[src/rtl/fifo_rd_pkg.sv]
// Shared definitions for the FIFO read-side stream engine.
//  - rd_state_e : reader FSM encoding (IDLE / RUN / DRAIN)
//  - DEF_*      : default data width, packet length and packet-counter width
//  - credit_ok  : true when one more FIFO read cannot overflow the 2-entry output buffer
package fifo_rd_pkg;

    typedef enum logic [1:0] {
        ST_IDLE  = 2'd0,
        ST_RUN   = 2'd1,
        ST_DRAIN = 2'd2
    } rd_state_e;

    localparam int DEF_DATA_W  = 8;
    localparam int DEF_PKT_LEN = 4;
    localparam int DEF_CNT_W   = 8;

    // Words already owned by the reader (buffered + in flight) after this cycle's pop.
    // A new read is allowed only while that total is below the buffer depth of 2.
    // pop is only ever 1 when occ is non-zero, so the subtraction cannot underflow.
    function automatic logic credit_ok(input logic [1:0] occ, input logic inflight, input logic pop);
        logic [2:0] used;
        used = {1'b0, occ} + {2'b00, inflight} - {2'b00, pop};
        return (used < 3'd2);
    endfunction

endpackage

[src/rtl/stream_skid_buf2.sv]
// Two-entry in-order output buffer for the stream reader.
// Ports:
//  clk, rst          clock / asynchronous active-low reset
//  push_i, push_data_i  write a word at the tail
//  pop_i             remove the head word (ignored when empty)
//  head_data_o       current head word (zero after reset)
//  occ_o             number of stored words, 0..2
module stream_skid_buf2 #(
    parameter int W = 8
) (
    input  logic         clk,
    input  logic         rst,
    input  logic         push_i,
    input  logic [W-1:0] push_data_i,
    input  logic         pop_i,
    output logic [W-1:0] head_data_o,
    output logic [1:0]   occ_o
);

    logic [W-1:0] head_q, head_d;
    logic [W-1:0] tail_q, tail_d;
    logic [1:0]   occ_q,  occ_d;
    logic         push_ok_s;
    logic         pop_ok_s;

    // Next-state for the two storage slots; head always holds the oldest word.
    always_comb begin
        pop_ok_s  = pop_i & (occ_q != 2'd0);
        push_ok_s = push_i & ((occ_q != 2'd2) | pop_ok_s);
        head_d    = head_q;
        tail_d    = tail_q;
        occ_d     = occ_q;
        case ({push_ok_s, pop_ok_s})
            2'b10: begin
                if (occ_q == 2'd0) begin
                    head_d = push_data_i;
                end else begin
                    tail_d = push_data_i;
                end
                occ_d = occ_q + 2'd1;
            end
            2'b01: begin
                head_d = tail_q;
                occ_d  = occ_q - 2'd1;
            end
            2'b11: begin
                // Occupancy unchanged; the older stored word (if any) moves to the head.
                if (occ_q == 2'd1) begin
                    head_d = push_data_i;
                end else begin
                    head_d = tail_q;
                    tail_d = push_data_i;
                end
            end
            default: begin
                occ_d = occ_q;
            end
        endcase
    end

    // Storage and occupancy registers.
    always_ff @(posedge clk or negedge rst) begin
        if (!rst) begin
            head_q <= '0;
            tail_q <= '0;
            occ_q  <= 2'd0;
        end else begin
            head_q <= head_d;
            tail_q <= tail_d;
            occ_q  <= occ_d;
        end
    end

    assign head_data_o = head_q;
    assign occ_o       = occ_q;

endmodule

[src/rtl/fifo_stream_reader.sv]
// Read-side engine for the 16x8 synchronous FIFO: pulls words through the FIFO's
// registered read port and presents them as a valid/ready stream with packet framing.
// Ports:
//  clk, rst      clock / asynchronous active-low reset
//  enable        1 = fetch from the FIFO, 0 = stop fetching and drain
//  fifo_empty    FIFO empty flag
//  fifo_rd_en    FIFO read request (combinational)
//  fifo_rd_data  FIFO read data, valid the cycle after an accepted read
//  m_valid, m_data, m_last, m_ready   output stream with end-of-packet marker
//  pkt_cnt       completed packets, wraps
//  busy          reader not idle
module fifo_stream_reader
    import fifo_rd_pkg::*;
#(
    parameter int DATA_W  = DEF_DATA_W,
    parameter int PKT_LEN = DEF_PKT_LEN,
    parameter int CNT_W   = DEF_CNT_W
) (
    input  logic              clk,
    input  logic              rst,
    input  logic              enable,
    input  logic              fifo_empty,
    output logic              fifo_rd_en,
    input  logic [DATA_W-1:0] fifo_rd_data,
    output logic              m_valid,
    output logic [DATA_W-1:0] m_data,
    output logic              m_last,
    input  logic              m_ready,
    output logic [CNT_W-1:0]  pkt_cnt,
    output logic              busy
);

    localparam logic [7:0] LAST_BEAT = 8'(PKT_LEN - 1);

    rd_state_e         state_q, state_d;
    logic              inflight_q;
    logic [7:0]        beat_q, beat_d;
    logic [CNT_W-1:0]  pkt_q, pkt_d;
    logic [1:0]        occ_s;
    logic [DATA_W-1:0] head_s;
    logic              valid_s;
    logic              pop_s;
    logic              rd_en_s;
    logic              at_last_s;

    assign valid_s   = (occ_s != 2'd0);
    assign pop_s     = valid_s & m_ready;
    assign at_last_s = (beat_q == LAST_BEAT);
    assign rd_en_s   = (state_q == ST_RUN) & enable & ~fifo_empty & credit_ok(occ_s, inflight_q, pop_s);

    // The word read last cycle arrives now and is pushed straight into the buffer.
    stream_skid_buf2 #(
        .W (DATA_W)
    ) u_buf (
        .clk         (clk),
        .rst         (rst),
        .push_i      (inflight_q),
        .push_data_i (fifo_rd_data),
        .pop_i       (pop_s),
        .head_data_o (head_s),
        .occ_o       (occ_s)
    );

    // Reader FSM next state; DRAIN waits for every owned word to leave before idling.
    always_comb begin
        state_d = state_q;
        case (state_q)
            ST_IDLE: begin
                if (enable) begin
                    state_d = ST_RUN;
                end else begin
                    state_d = ST_IDLE;
                end
            end
            ST_RUN: begin
                if (!enable) begin
                    state_d = ST_DRAIN;
                end else begin
                    state_d = ST_RUN;
                end
            end
            ST_DRAIN: begin
                if (enable) begin
                    state_d = ST_RUN;
                end else if ((occ_s == 2'd0) && !inflight_q) begin
                    state_d = ST_IDLE;
                end else begin
                    state_d = ST_DRAIN;
                end
            end
            default: begin
                state_d = ST_IDLE;
            end
        endcase
    end

    // Packet framing: beat position and completed-packet count advance on each accepted beat.
    always_comb begin
        beat_d = beat_q;
        pkt_d  = pkt_q;
        if (pop_s) begin
            if (at_last_s) begin
                beat_d = 8'd0;
                pkt_d  = pkt_q + CNT_W'(1);
            end else begin
                beat_d = beat_q + 8'd1;
            end
        end else begin
            beat_d = beat_q;
        end
    end

    // State, in-flight flag and framing counters.
    always_ff @(posedge clk or negedge rst) begin
        if (!rst) begin
            state_q    <= ST_IDLE;
            inflight_q <= 1'b0;
            beat_q     <= 8'd0;
            pkt_q      <= '0;
        end else begin
            state_q    <= state_d;
            inflight_q <= rd_en_s;
            beat_q     <= beat_d;
            pkt_q      <= pkt_d;
        end
    end

    assign fifo_rd_en = rd_en_s;
    assign m_valid    = valid_s;
    assign m_data     = head_s;
    assign m_last     = valid_s & at_last_s;
    assign pkt_cnt    = pkt_q;
    assign busy       = (state_q != ST_IDLE);

endmodule
[config.mk]
export PLATFORM = asap7
export DESIGN_NAME = fifo_stream_reader
export DESIGN_NICKNAME = d
export VERILOG_FILES = /design/src/rtl/fifo_rd_pkg.sv /design/src/rtl/stream_skid_buf2.sv /design/src/rtl/fifo_stream_reader.sv
export SDC_FILE = /design/constraint.sdc
export NUM_CORES = 1
export LEC_CHECK = 0
export ABC_AREA = 1
export BUFFER_PORTS_ARGS = -buffer_cell BUFx2_ASAP7_75t_R
export CORE_ASPECT_RATIO = 1.5
export CORE_MARGIN = 1
export CORE_UTILIZATION = 58
export CORNER = WC
export CTS_CLUSTER_SIZE = 30
export DETAILED_ROUTE_END_ITERATION = 10
export PLACE_DENSITY_LB_ADDON = 0.15
export SLEW_MARGIN = 40
export SYNTH_ARGS = -nofsm -noshare
export SYNTH_HDL_FRONTEND = slang
export SYNTH_SLANG_ARGS = --single-unit
[constraint.sdc]
# times in ps, capacitances in fF
create_clock -name clk -period 450 [get_ports clk]
set_input_delay 90 -clock clk [delete_from_list [all_inputs] [get_ports clk]]
set_output_delay 90 -clock clk [all_outputs]
set_load 0.5 [all_outputs]
# [Word level (Yosys, flattened, before mapping)]
# Cells that the tools add are included.
[op_classes] n_addsub=6 magnitude_cmp=1 eq_ne=11 muxes=13 bitwise_logic=9 n_reduce_logical=12
[op_table] cell="2-to-1 mux 8 bit" n=5
[op_table] cell="one-hot mux 8 bit (3 select lines)" n=1
[op_table] cell="adder 8 x 1 -> 8 bit, second input constant" n=2
[op_table] cell="one-hot mux 8 bit (2 select lines)" n=1
[op_table] cell="equality test 8 x 2 -> 1 bit, second input constant" n=1
[op_table] cell="nonzero test 2 bit" n=4
[op_table] cell="bitwise AND 1 bit" n=7
[op_table] cell="equality test 2 x 1 -> 1 bit, second input constant" n=3
[op_table] cell="equality test 2 bit, second input constant" n=3
[op_table] cell="2-to-1 mux 2 bit" n=3
[op_table] cell="!= test 2 bit, second input constant" n=3
[op_table] cell="one-hot mux 2 bit (3 select lines)" n=1
[op_table] cell="zero test 2 bit" n=2
[op_table] cell="one-hot mux 2 bit (2 select lines)" n=1
[op_table] cell="AND reduction 2 bit" n=2
[op_table] cell="adder 2 x 1 -> 3 bit" n=1
[op_table] cell="less-than comparator 3 x 2 -> 1 bit, second input constant" n=1
[op_table] cell="AND reduction 3 bit" n=1
[op_table] cell="nonzero test 3 bit" n=1
[op_table] cell="subtractor 3 x 1 -> 3 bit" n=1
[op_table] cell="adder 2 x 1 -> 2 bit, second input constant" n=1
[op_table] cell="!= test 2 x 1 -> 1 bit, second input constant" n=1
[op_table] cell="subtractor 2 x 1 -> 2 bit, second input constant" n=1
[op_table] cell="logical AND 1 bit" n=1
[op_table] cell="other kinds (4)" n=4
[word_totals] regBits=37 inputBits=13 output_inout_bits=20 word_cells=59

# [Depth between registers and ports, before layout]
# Gate-level depths: netlist (run 1).
[logic_depth] word_depth=8 depth_mapped=7 mapped_depth_nobuf=6

# [Modules after synthesis]
# From an unflattened synthesis (run 1), not the netlist that was laid out.
[unflattened] hier_cells=273 area_unflattened_um2=36.654
[modules_own_cells] mod="stream_skid_buf2" instances=1 cells_each=156 area_per_inst_um2=19.770 seq_area_each_um2=6.823
[modules_own_cells] mod="fifo_stream_reader" instances=1 cells_each=117 area_per_inst_um2=16.884 seq_area_each_um2=7.203

# [Least setup slack after synthesis (run 1)]
# No wires, ideal clock.
[synth_path] path_type="register to register" start="register u_buf.occ_q[1] (netlist: u_buf.occ_o[1])" end="register u_buf.tail_q[0]" setup_ps=34.0 arrival_ps=336.5 t_required_ps=416.0 setup_slack_ps=79.6 stages_incl_launch_ff=8 path_buffers=2 period_less_slack_ps=370.4 cell_sequence="DFFASRHQNx1 INVx1 NAND2x1 AO21x1 BUFx6f BUFx4f NAND2x1 OA21x2"
[synth_between] elab_chain_cells=8 word_cells_on_any_way=15 cone_classes="6 x eq/ne; 1 x mux; 4 x bitwise; 4 x reduce/logical"
[synth_lines] item="start, declared" line="stream_skid_buf2.sv:22" text="logic [1:0] occ_q, occ_d;"
[synth_lines] item="start signal, assigned" line="stream_skid_buf2.sv:66" text="occ_q <= 2'd0;"
[synth_lines] item="start signal, assigned" line="stream_skid_buf2.sv:70" text="occ_q <= occ_d;"
[synth_lines] item="nonzero test 2 bit" line="stream_skid_buf2.sv:28, fifo_stream_reader.sv:46"
[synth_lines] item="bitwise AND 1 bit" line="fifo_stream_reader.sv:47" text="assign pop_s = valid_s & m_ready;"
[synth_lines] item="bitwise AND 1 bit" line="stream_skid_buf2.sv:28" text="pop_ok_s = pop_i & (occ_q != 2'd0);"
[synth_lines] item="bitwise OR 1 bit" line="stream_skid_buf2.sv:29" text="push_ok_s = push_i & ((occ_q != 2'd2) | pop_ok_s);"
[synth_lines] item="bitwise AND 1 bit" line="stream_skid_buf2.sv:29"
[synth_lines] item="equality test 2 bit" line="stream_skid_buf2.sv:33" text="case ({push_ok_s, pop_ok_s})"
[synth_lines] item="!= test 2 bit (no line) / nonzero test 2 bit (equally long branches)"
[synth_lines] item="AND reduction 3 bit (no line)"
[synth_lines] item="end signal, assigned" line="stream_skid_buf2.sv:69" text="tail_q <= tail_d;"
[synth_lines] item="end, declared" line="stream_skid_buf2.sv:21" text="logic [W-1:0] tail_q, tail_d;"
# Several ways; a longest one is shown, not always the timed one.
# A chain may end at the register's enable or synchronous reset.

# [Worst setup path in the final report (run 1)]
[layout_path] start="register u_buf.occ_q[0] (netlist: u_buf.occ_o[0])" end="output fifo_rd_en"
[layout_between] elab_chain_cells=5 word_cells_on_any_way=6 cone_classes="2 x add/sub; 1 x order compare; 2 x bitwise; 1 x reduce/logical"
[layout_lines] item="parallel branches: the longest is 2 deep, another holds adder 2 x 1 -> 3 bit"
[layout_lines] item="subtractor 3 x 1 -> 3 bit (*)" line="fifo_rd_pkg.sv:22" text="used = {1'b0, occ} + {2'b00, inflight} - {2'b00, pop};"
[layout_lines] item="less-than comparator 3 x 2 -> 1 bit (*)" line="fifo_rd_pkg.sv:23" text="return (used < 3'd2);"
[layout_lines] item="bitwise AND 1 bit (*)" line="fifo_stream_reader.sv:49" text="assign rd_en_s = (state_q == ST_RUN) & enable & ~fifo_empty & credit_ok(occ_s, inflight_q, pop_s);"
[layout_lines] item="end, declared" line="fifo_stream_reader.sv:23" text="output logic fifo_rd_en,"
# Mark *: on every way between the ends.

==> results of run 1 <==
-- power by group --
part	internal (mW)	switching, mW
sequential	0.111	0.0266
clock	0.0171	0.0243
combinational	0.0874	0.0834
total	0.216	0.134
-- how the worst min path moves through the flow --
stage	start	to	slack, ps	cells past startpoint
after floorplan	rst	beat_q[0]	62	0
after global placement	pkt_cnt[2]	pkt_cnt[2]	91	1
after CTS	rst	state_q[0]	29	1
after global routing	rst	state_q[0]	28	1
final	rst	state_q[1]	27	1
after detailed placement	pkt_cnt[2]	pkt_cnt[2]	92	1
-- cells in the mapped netlist (2+ instances only) --
| cell type | instances | area share (%) |
|---|---|---|
| DFFASRHQNx1 | 37 | 44 |
| INVx1 | 31 | 4.3 |
| NAND2x1 | 26 | 7.2 |
| AOI21x1 | 19 | 7.0 |
| OAI21x1 | 15 | 5.5 |
| OA21x2 | 13 | 4.2 |
| XOR2x2 | 13 | 6.6 |
| AO21x1 | 12 | 3.3 |
| NOR2x1 | 11 | 3.0 |
| AND2x2 | 10 | 2.8 |
| NAND3x1 | 5 | 2.5 |
| AND4x1 | 4 | 1.3 |
| NAND2x2 | 3 | 1.4 |
| NOR3x1 | 3 | 1.5 |
| OR3x1 | 3 | 0.83 |
| AND2x4 | 2 | 0.92 |
| AND3x1 | 2 | 0.55 |
| BUFx2 | 2 | 0.46 |
-- kinds of logic after synthesis --
group | count (synthesis)
XOR/XNOR | 13
AO/OA/AOI/OAI | 59
other | 1
flip-flops | 37
AND/OR/NAND/NOR | 70
buffers and inverters | 37
-- registers in the layout, summed over array words and instances, names as in the netlist --
register / cells
state_q: 2
pkt_cnt: 8
beat_q: 8
u_buf.tail_q: 8
u_buf.occ_o: 2
inflight_q: 1
u_buf.head_data_o: 8
-- routing by layer --
metal | share of wire, % | up-vias | global-route usage (%)
M1 | - | 817 | -
M2 | 33 | 1143 | 14.5
M3 | 57 | 82 | 17.9
M4 | 6.0 | 25 | 2.24
M5 | 3.9 | 0 | 2.64
M6 | 0 | 0 | 0
M7 | 0 | - | 0
-- cell type report --
| cell class | count | area (µm²) |
|---|---|---|
| Inverter | 32 | 1.44 |
| Multi-Input combinational cell | 142 | 15.6 |
| Sequential cell | 37 | 14.0 |
| Tie cell | 37 | 1.62 |
| Clock buffer | 7 | 0.612 |
| Fill cell | 293 | 15.0 |
| Timing Repair Buffer | 42 | 3.09 |
| Tap cell | 66 | 1.92 |
| Clock inverter | 1 | 0.0729 |
-- through the flow --
step | total power, mW | hold slack, ps | setup TNS [ps]
3_3_place_gp | 0.302 | 91.0 | 0
3_5_place_dp | 0.303 | 91.7 | 0
5_1_grt | 0.365 | 28.1 | -3.00
2_1_floorplan | 0.275 | 61.8 | 0
6_report | 0.351 | 27.3 | 0
4_1_cts | 0.345 | 28.8 | 0
-- what timing repair did --
action,in CTS,in global routing
pin swaps,0,1
resized for setup,0,3
setup buffers,1,5
endpoints found under the setup margin,1,2
==> flow_metrics.py, run 1 <==
metrics = {
    "status": {
        "status": "finished, final reports clean",
    },
    "global_routing": {
        "grt_pass1_wl_um": 890,
        "grt.total_usage_pct": 7.69,
        "grt_start_max_net_pins": 38,
        "grt_pass1_vias": 2063,
        "grt_overflow_total": 0,
    },
    "final_layout": {
        "antenna-diode-count": 0,
        "layout_commonest_cell": "BUFx2",
        "fin_area_um2": 38.4,
        "final_layout_size_suffix_gt1_share_pct": 31.9,
        "area_growth_pct": 21.3,
        "post-route-util_pct": 71.9,
        "nets": 310,
        "layoutNonFillerInstCount": 364,
        "final_cell_mix": "BUFx2, DFFASRHQNx1, TIEHIx1, INVx1, NAND2x1",
    },
    "clocking": {
        "cts_hold_buf": 0,
        "clk_pin_slew_ps": 52,
        "cts-root-buf": "BUFx2",
        "numCtsBuffers": 5,
        "cts_max_level": 2,
        "cts_tree": "built",
        "cts_buffer_depth": 2,
        "clkLatencyLatePin_ps": 78,
        "clock-sinks": 37,
    },
    "critical_path": {
        "crit_start": "u_buf.occ_o[0]",
        "cp_top_family": "flip-flops",
        "r2r_end": "u_buf.head_data_o[1]",
        "cp_cell_sequence": "INVx2 > NAND2x2 > NOR2x1 > OA21x2 > NOR2x1 > BUFx2",
        "reg2reg_setup_slack_ps": 48,
        "endpoint": "fifo_rd_en",
        "critPathBufInv": 2,
        "crit_arrival_ps": 349,
        "cp_common_cell": "NOR2x1",
        "slowest_stage": "DFFASRHQNx1",
        "slowest_delay_ps": 110,
        "worstSetupPathDepth": 6,
        "path_class": "register to primary output",
        "crit_fanout": 3,
        "r2r_start": "u_buf.occ_o[0]",
        "endpoint_kind": "primary output",
        "cp-start-kind": "register",
        "worstPathRequired_ps": 360,
        "worstRegToRegCells": 6,
    },
    "synth": {
        "synthAdderAreaFrac_pct": 0,
        "synth_warnings": 1,
        "ys_ff_latch": 37,
        "synth_compound_area_share_pct": 20.0,
        "ys.flop_type": "DFFASRHQNx1",
        "synth_cell_type_count": 24,
        "syn-cell-area_um2": 31.7,
        "syn_avg_cell_area_um2": 0.146,
        "synth-async-reset-ratio_pct": 100,
        "synth-seq-area-share_pct": 44.3,
        "synthXorXnorAreaFrac_pct": 6.58,
        "syn-instance-count": 217,
        "synth_comb_area_leader": "simple AND/OR/NAND/NOR gates",
        "synth-simple-area-share_pct": 22.3,
    },
    "sta": {
        "maxSlewViolCount": 0,
        "worst_pin_slew_ps": 166,
        "max_freq_ghz": 2.28,
        "skew_ps": 7.61,
        "layout_setup_ws_ps": 11.3,
        "fin_crit_ps": 439,
        "finalSetupViolCount": 0,
        "finalHoldViolCount": 0,
        "finalCritPeriodShare_pct": 97.5,
        "slew_headroom_pct": 48.0,
    },
    "placement": {
        "hpwlAfterDp_um": 392,
        "dp_cells": 350,
        "numPortBuffers": 32,
        "dp_slack_ps": 61.8,
        "dpl_cell_area_um2": 37.1,
        "place.gp.congestion": 0.563,
    },
    "detailed_routing": {
        "drt_wl_total_um": 519,
        "drt_first_pass_iters": 3,
        "routedWlPerCell_um": 1.43,
        "ant_nets": 0,
        "drcViolationCount": 0,
        "wl_m4_um": 31,
        "vias": 2067,
        "drtIter0Drc": 44,
        "wl_m2_um": 171,
        "m3_length_um": 295,
        "via_per_inst": 5.68,
    },
    "min_path": {
        "min_path_type": "primary input to asynchronous set/reset pin",
    },
    "floorplan": {
        "core_um2": 53.4,
        "initial_core_util_pct": 59.3,
        "num_rows": 33,
        "boundaryPins": 33,
        "chipHeight_um": 11.1,
        "die-area_um2": 88.8,
        "die_w_um": 8.03,
    },
    "pwr": {
        "leakage_nw": 351,
        "p_per_area_nw_per_um2": 9130,
        "ir_drop_v": 0.00205,
    },
    "job": {
        "cap_violations": 0,
    },
}
No activity file was read; power rests on OpenSTA's default activity.
==> run 2, diff against run 1 <==
--- a/config.mk
+++ b/config.mk
@@ -9,7 +9,7 @@
 export BUFFER_PORTS_ARGS = -buffer_cell BUFx2_ASAP7_75t_R
 export CORE_ASPECT_RATIO = 1.5
 export CORE_MARGIN = 1
-export CORE_UTILIZATION = 58
+export CORE_UTILIZATION = 60
 export CORNER = WC
 export CTS_CLUSTER_SIZE = 30
 export DETAILED_ROUTE_END_ITERATION = 10
==> constraint.sdc (replaced) <==
# times in ps, capacitances in fF
create_clock -name clk -period 505 [get_ports clk]
set_input_delay 101 -clock clk [delete_from_list [all_inputs] [get_ports clk]]
set_output_delay 101 -clock clk [all_outputs]
set_load 0.5 [all_outputs]
==> run 2 against run 1 <==
  * Clock power up 13%
  * Worst setup slack better by 8.7 ps
  * Global-route usage grew 0.42 points
  * Critical endpoint unchanged
  * Largest power group unchanged
  * Highest routed layer unchanged
==> flow_metrics.py, run 2 (same netlist as run 1, synthesis figures left out) <==
metrics = {
    "critical_path": {
        "worstPathRequired_ps": 404,
        "crit_fanout": 3,
        "r2r_start": "u_buf.occ_o[1]",
        "cp-start-kind": "register",
        "r2r_end": "u_buf.tail_q[3]",
        "crit_arrival_ps": 384,
        "slowest_delay_ps": 109,
        "path_class": "register to primary output",
        "cp_top_family": "flip-flops",
        "worstRegToRegCells": 5,
        "critPathBufInv": 2,
        "endpoint_kind": "primary output",
        "cp_cell_sequence": "INVx1 > NAND2x1 > NOR2x1 > OA21x2 > NOR2x1 > BUFx2",
        "reg2reg_setup_slack_ps": 97,
        "cp_common_cell": "NOR2x1",
        "slowest_stage": "DFFASRHQNx1",
    },
    "sta": {
        "skew_ps": 7.21,
        "finalCritPeriodShare_pct": 96.0,
        "maxSlewViolCount": 0,
        "max_freq_ghz": 2.06,
        "worst_pin_slew_ps": 171,
        "rsz0062_at_grt": "no",
        "slew_headroom_pct": 46.4,
        "fin_crit_ps": 485,
        "fin_setup_tns_ps": 0,
        "finalHoldViolCount": 0,
        "whs_ps": 39.2,
        "finalSetupViolCount": 0,
    },
    "detailed_routing": {
        "drcViolationCount": 0,
        "via_per_inst": 5.75,
        "drt_first_pass_iters": 2,
        "drt_wl_total_um": 523,
        "routedWlPerCell_um": 1.48,
        "vias": 2035,
        "ant_nets": 0,
        "drtIter0Drc": 51,
    },
    "clocking": {
        "cts_buffer_depth": 2,
        "cts-root-buf": "BUFx2",
        "clock-sinks": 37,
        "numCtsBuffers": 5,
        "cts_resized": 0,
        "postCtsSetupBuffers": 0,
        "cts_hold_buf": 0,
        "cts_max_level": 2,
        "cts_tree": "built",
        "clkLatencyLatePin_ps": 78,
        "clk_pin_slew_ps": 49,
    },
    "floorplan": {
        "initial_core_util_pct": 62.3,
        "boundaryPins": 33,
        "die_w_um": 7.93,
        "die-area_um2": 86.4,
        "num_rows": 32,
        "chipHeight_um": 10.9,
        "core_um2": 50.9,
    },
    "pwr": {
        "leakage_nw": 345,
        "p_per_area_nw_per_um2": 8300,
        "ir_drop_v": 0.00382,
    },
    "placement": {
        "place.gp.congestion": 0.535,
        "hpwlAfterDp_um": 395,
        "numPortBuffers": 32,
    },
    "final_layout": {
        "final_layout_size_suffix_gt1_share_pct": 29.0,
        "antenna-diode-count": 0,
        "layout_commonest_cell": "BUFx2",
        "final_cell_mix": "BUFx2, DFFASRHQNx1, TIEHIx1, INVx1, NAND2x1",
        "nets": 302,
        "area_growth_pct": 19.5,
    },
    "status": {
        "status": "finished, final reports clean",
    },
    "global_routing": {
        "grt_overflow_total": 0,
        "grt_pass1_wl_um": 888,
        "grt_pass1_vias": 2070,
        "grt.total_usage_pct": 8.11,
        "grt_start_max_net_pins": 38,
    },
    "min_path": {
        "min_path_type": "primary input to asynchronous set/reset pin",
    },
    "job": {
        "cap_violations": 0,
    },
}
## run 2: cell count changes in the layout (fill, tap and decap cells not counted), sizes merged
| cell | previous run | this run |
|---|---|---|
| BUF | 49 | 42 |
| INV | 33 | 32 |
## run 2: final cells by class
| type | instances | area (µm²) |
|---|---|---|
| clock buffers | 8 | 0.919 |
| fillers | 268 | 13.0 |
| inverters | 32 | 1.43 |
| multi-input cells | 142 | 15.5 |
| flip-flops and latches | 37 | 14.0 |
| well taps | 64 | 1.87 |
| tie cells | 37 | 1.62 |
| repair buffers | 34 | 2.49 |
## run 2: through the flow
step / cells / utilization, % / cell area (µm²) / total power [mW] / setup slack, ps
2_1_floorplan: 253 / - / 33.2 / 0.245 / 135
3_3_place_gp: 346 / 72.6 / 36.9 / 0.267 / 101
3_5_place_dp: 346 / 72.6 / 36.9 / 0.270 / 98.9
4_1_cts: 354 / 74.4 / 37.8 / 0.316 / 19.8
5_1_grt: 354 / 74.4 / 37.8 / 0.327 / 2.91
6_report: 354 / 74.4 / 37.8 / 0.314 / 20.0
## run 2: how the worst max path moves through the flow
| stage | startpoint | to | slack, ps | depth (start not counted) |
|---|---|---|---|---|
| floorplan | u_buf.occ_o[1] | u_buf.tail_q[0] | 135 | 7 |
| global route | u_buf.occ_o[0] | fifo_rd_en | 3 | 6 |
| CTS | u_buf.occ_o[0] | fifo_rd_en | 20 | 6 |
| finish | u_buf.occ_o[0] | fifo_rd_en | 20 | 6 |
| detailed placement | m_ready | fifo_rd_en | 99 | 7 |
| global placement | m_ready | fifo_rd_en | 101 | 7 |
## run 2: power by group
group	internal, mW	switching, mW
clock	0.0248	0.0218
sequential	0.0993	0.0236
combinational	0.0727	0.0717
total	0.197	0.117
## run 2: per-layer routing
layer,wire [µm],GRT usage (%),up-vias
M7,0,0,-
M6,0,0,0
M5,23,3.29,0
M4,36,2.76,23
M3,296,17.7,93
M2,167,15.5,1118
M1,-,-,801
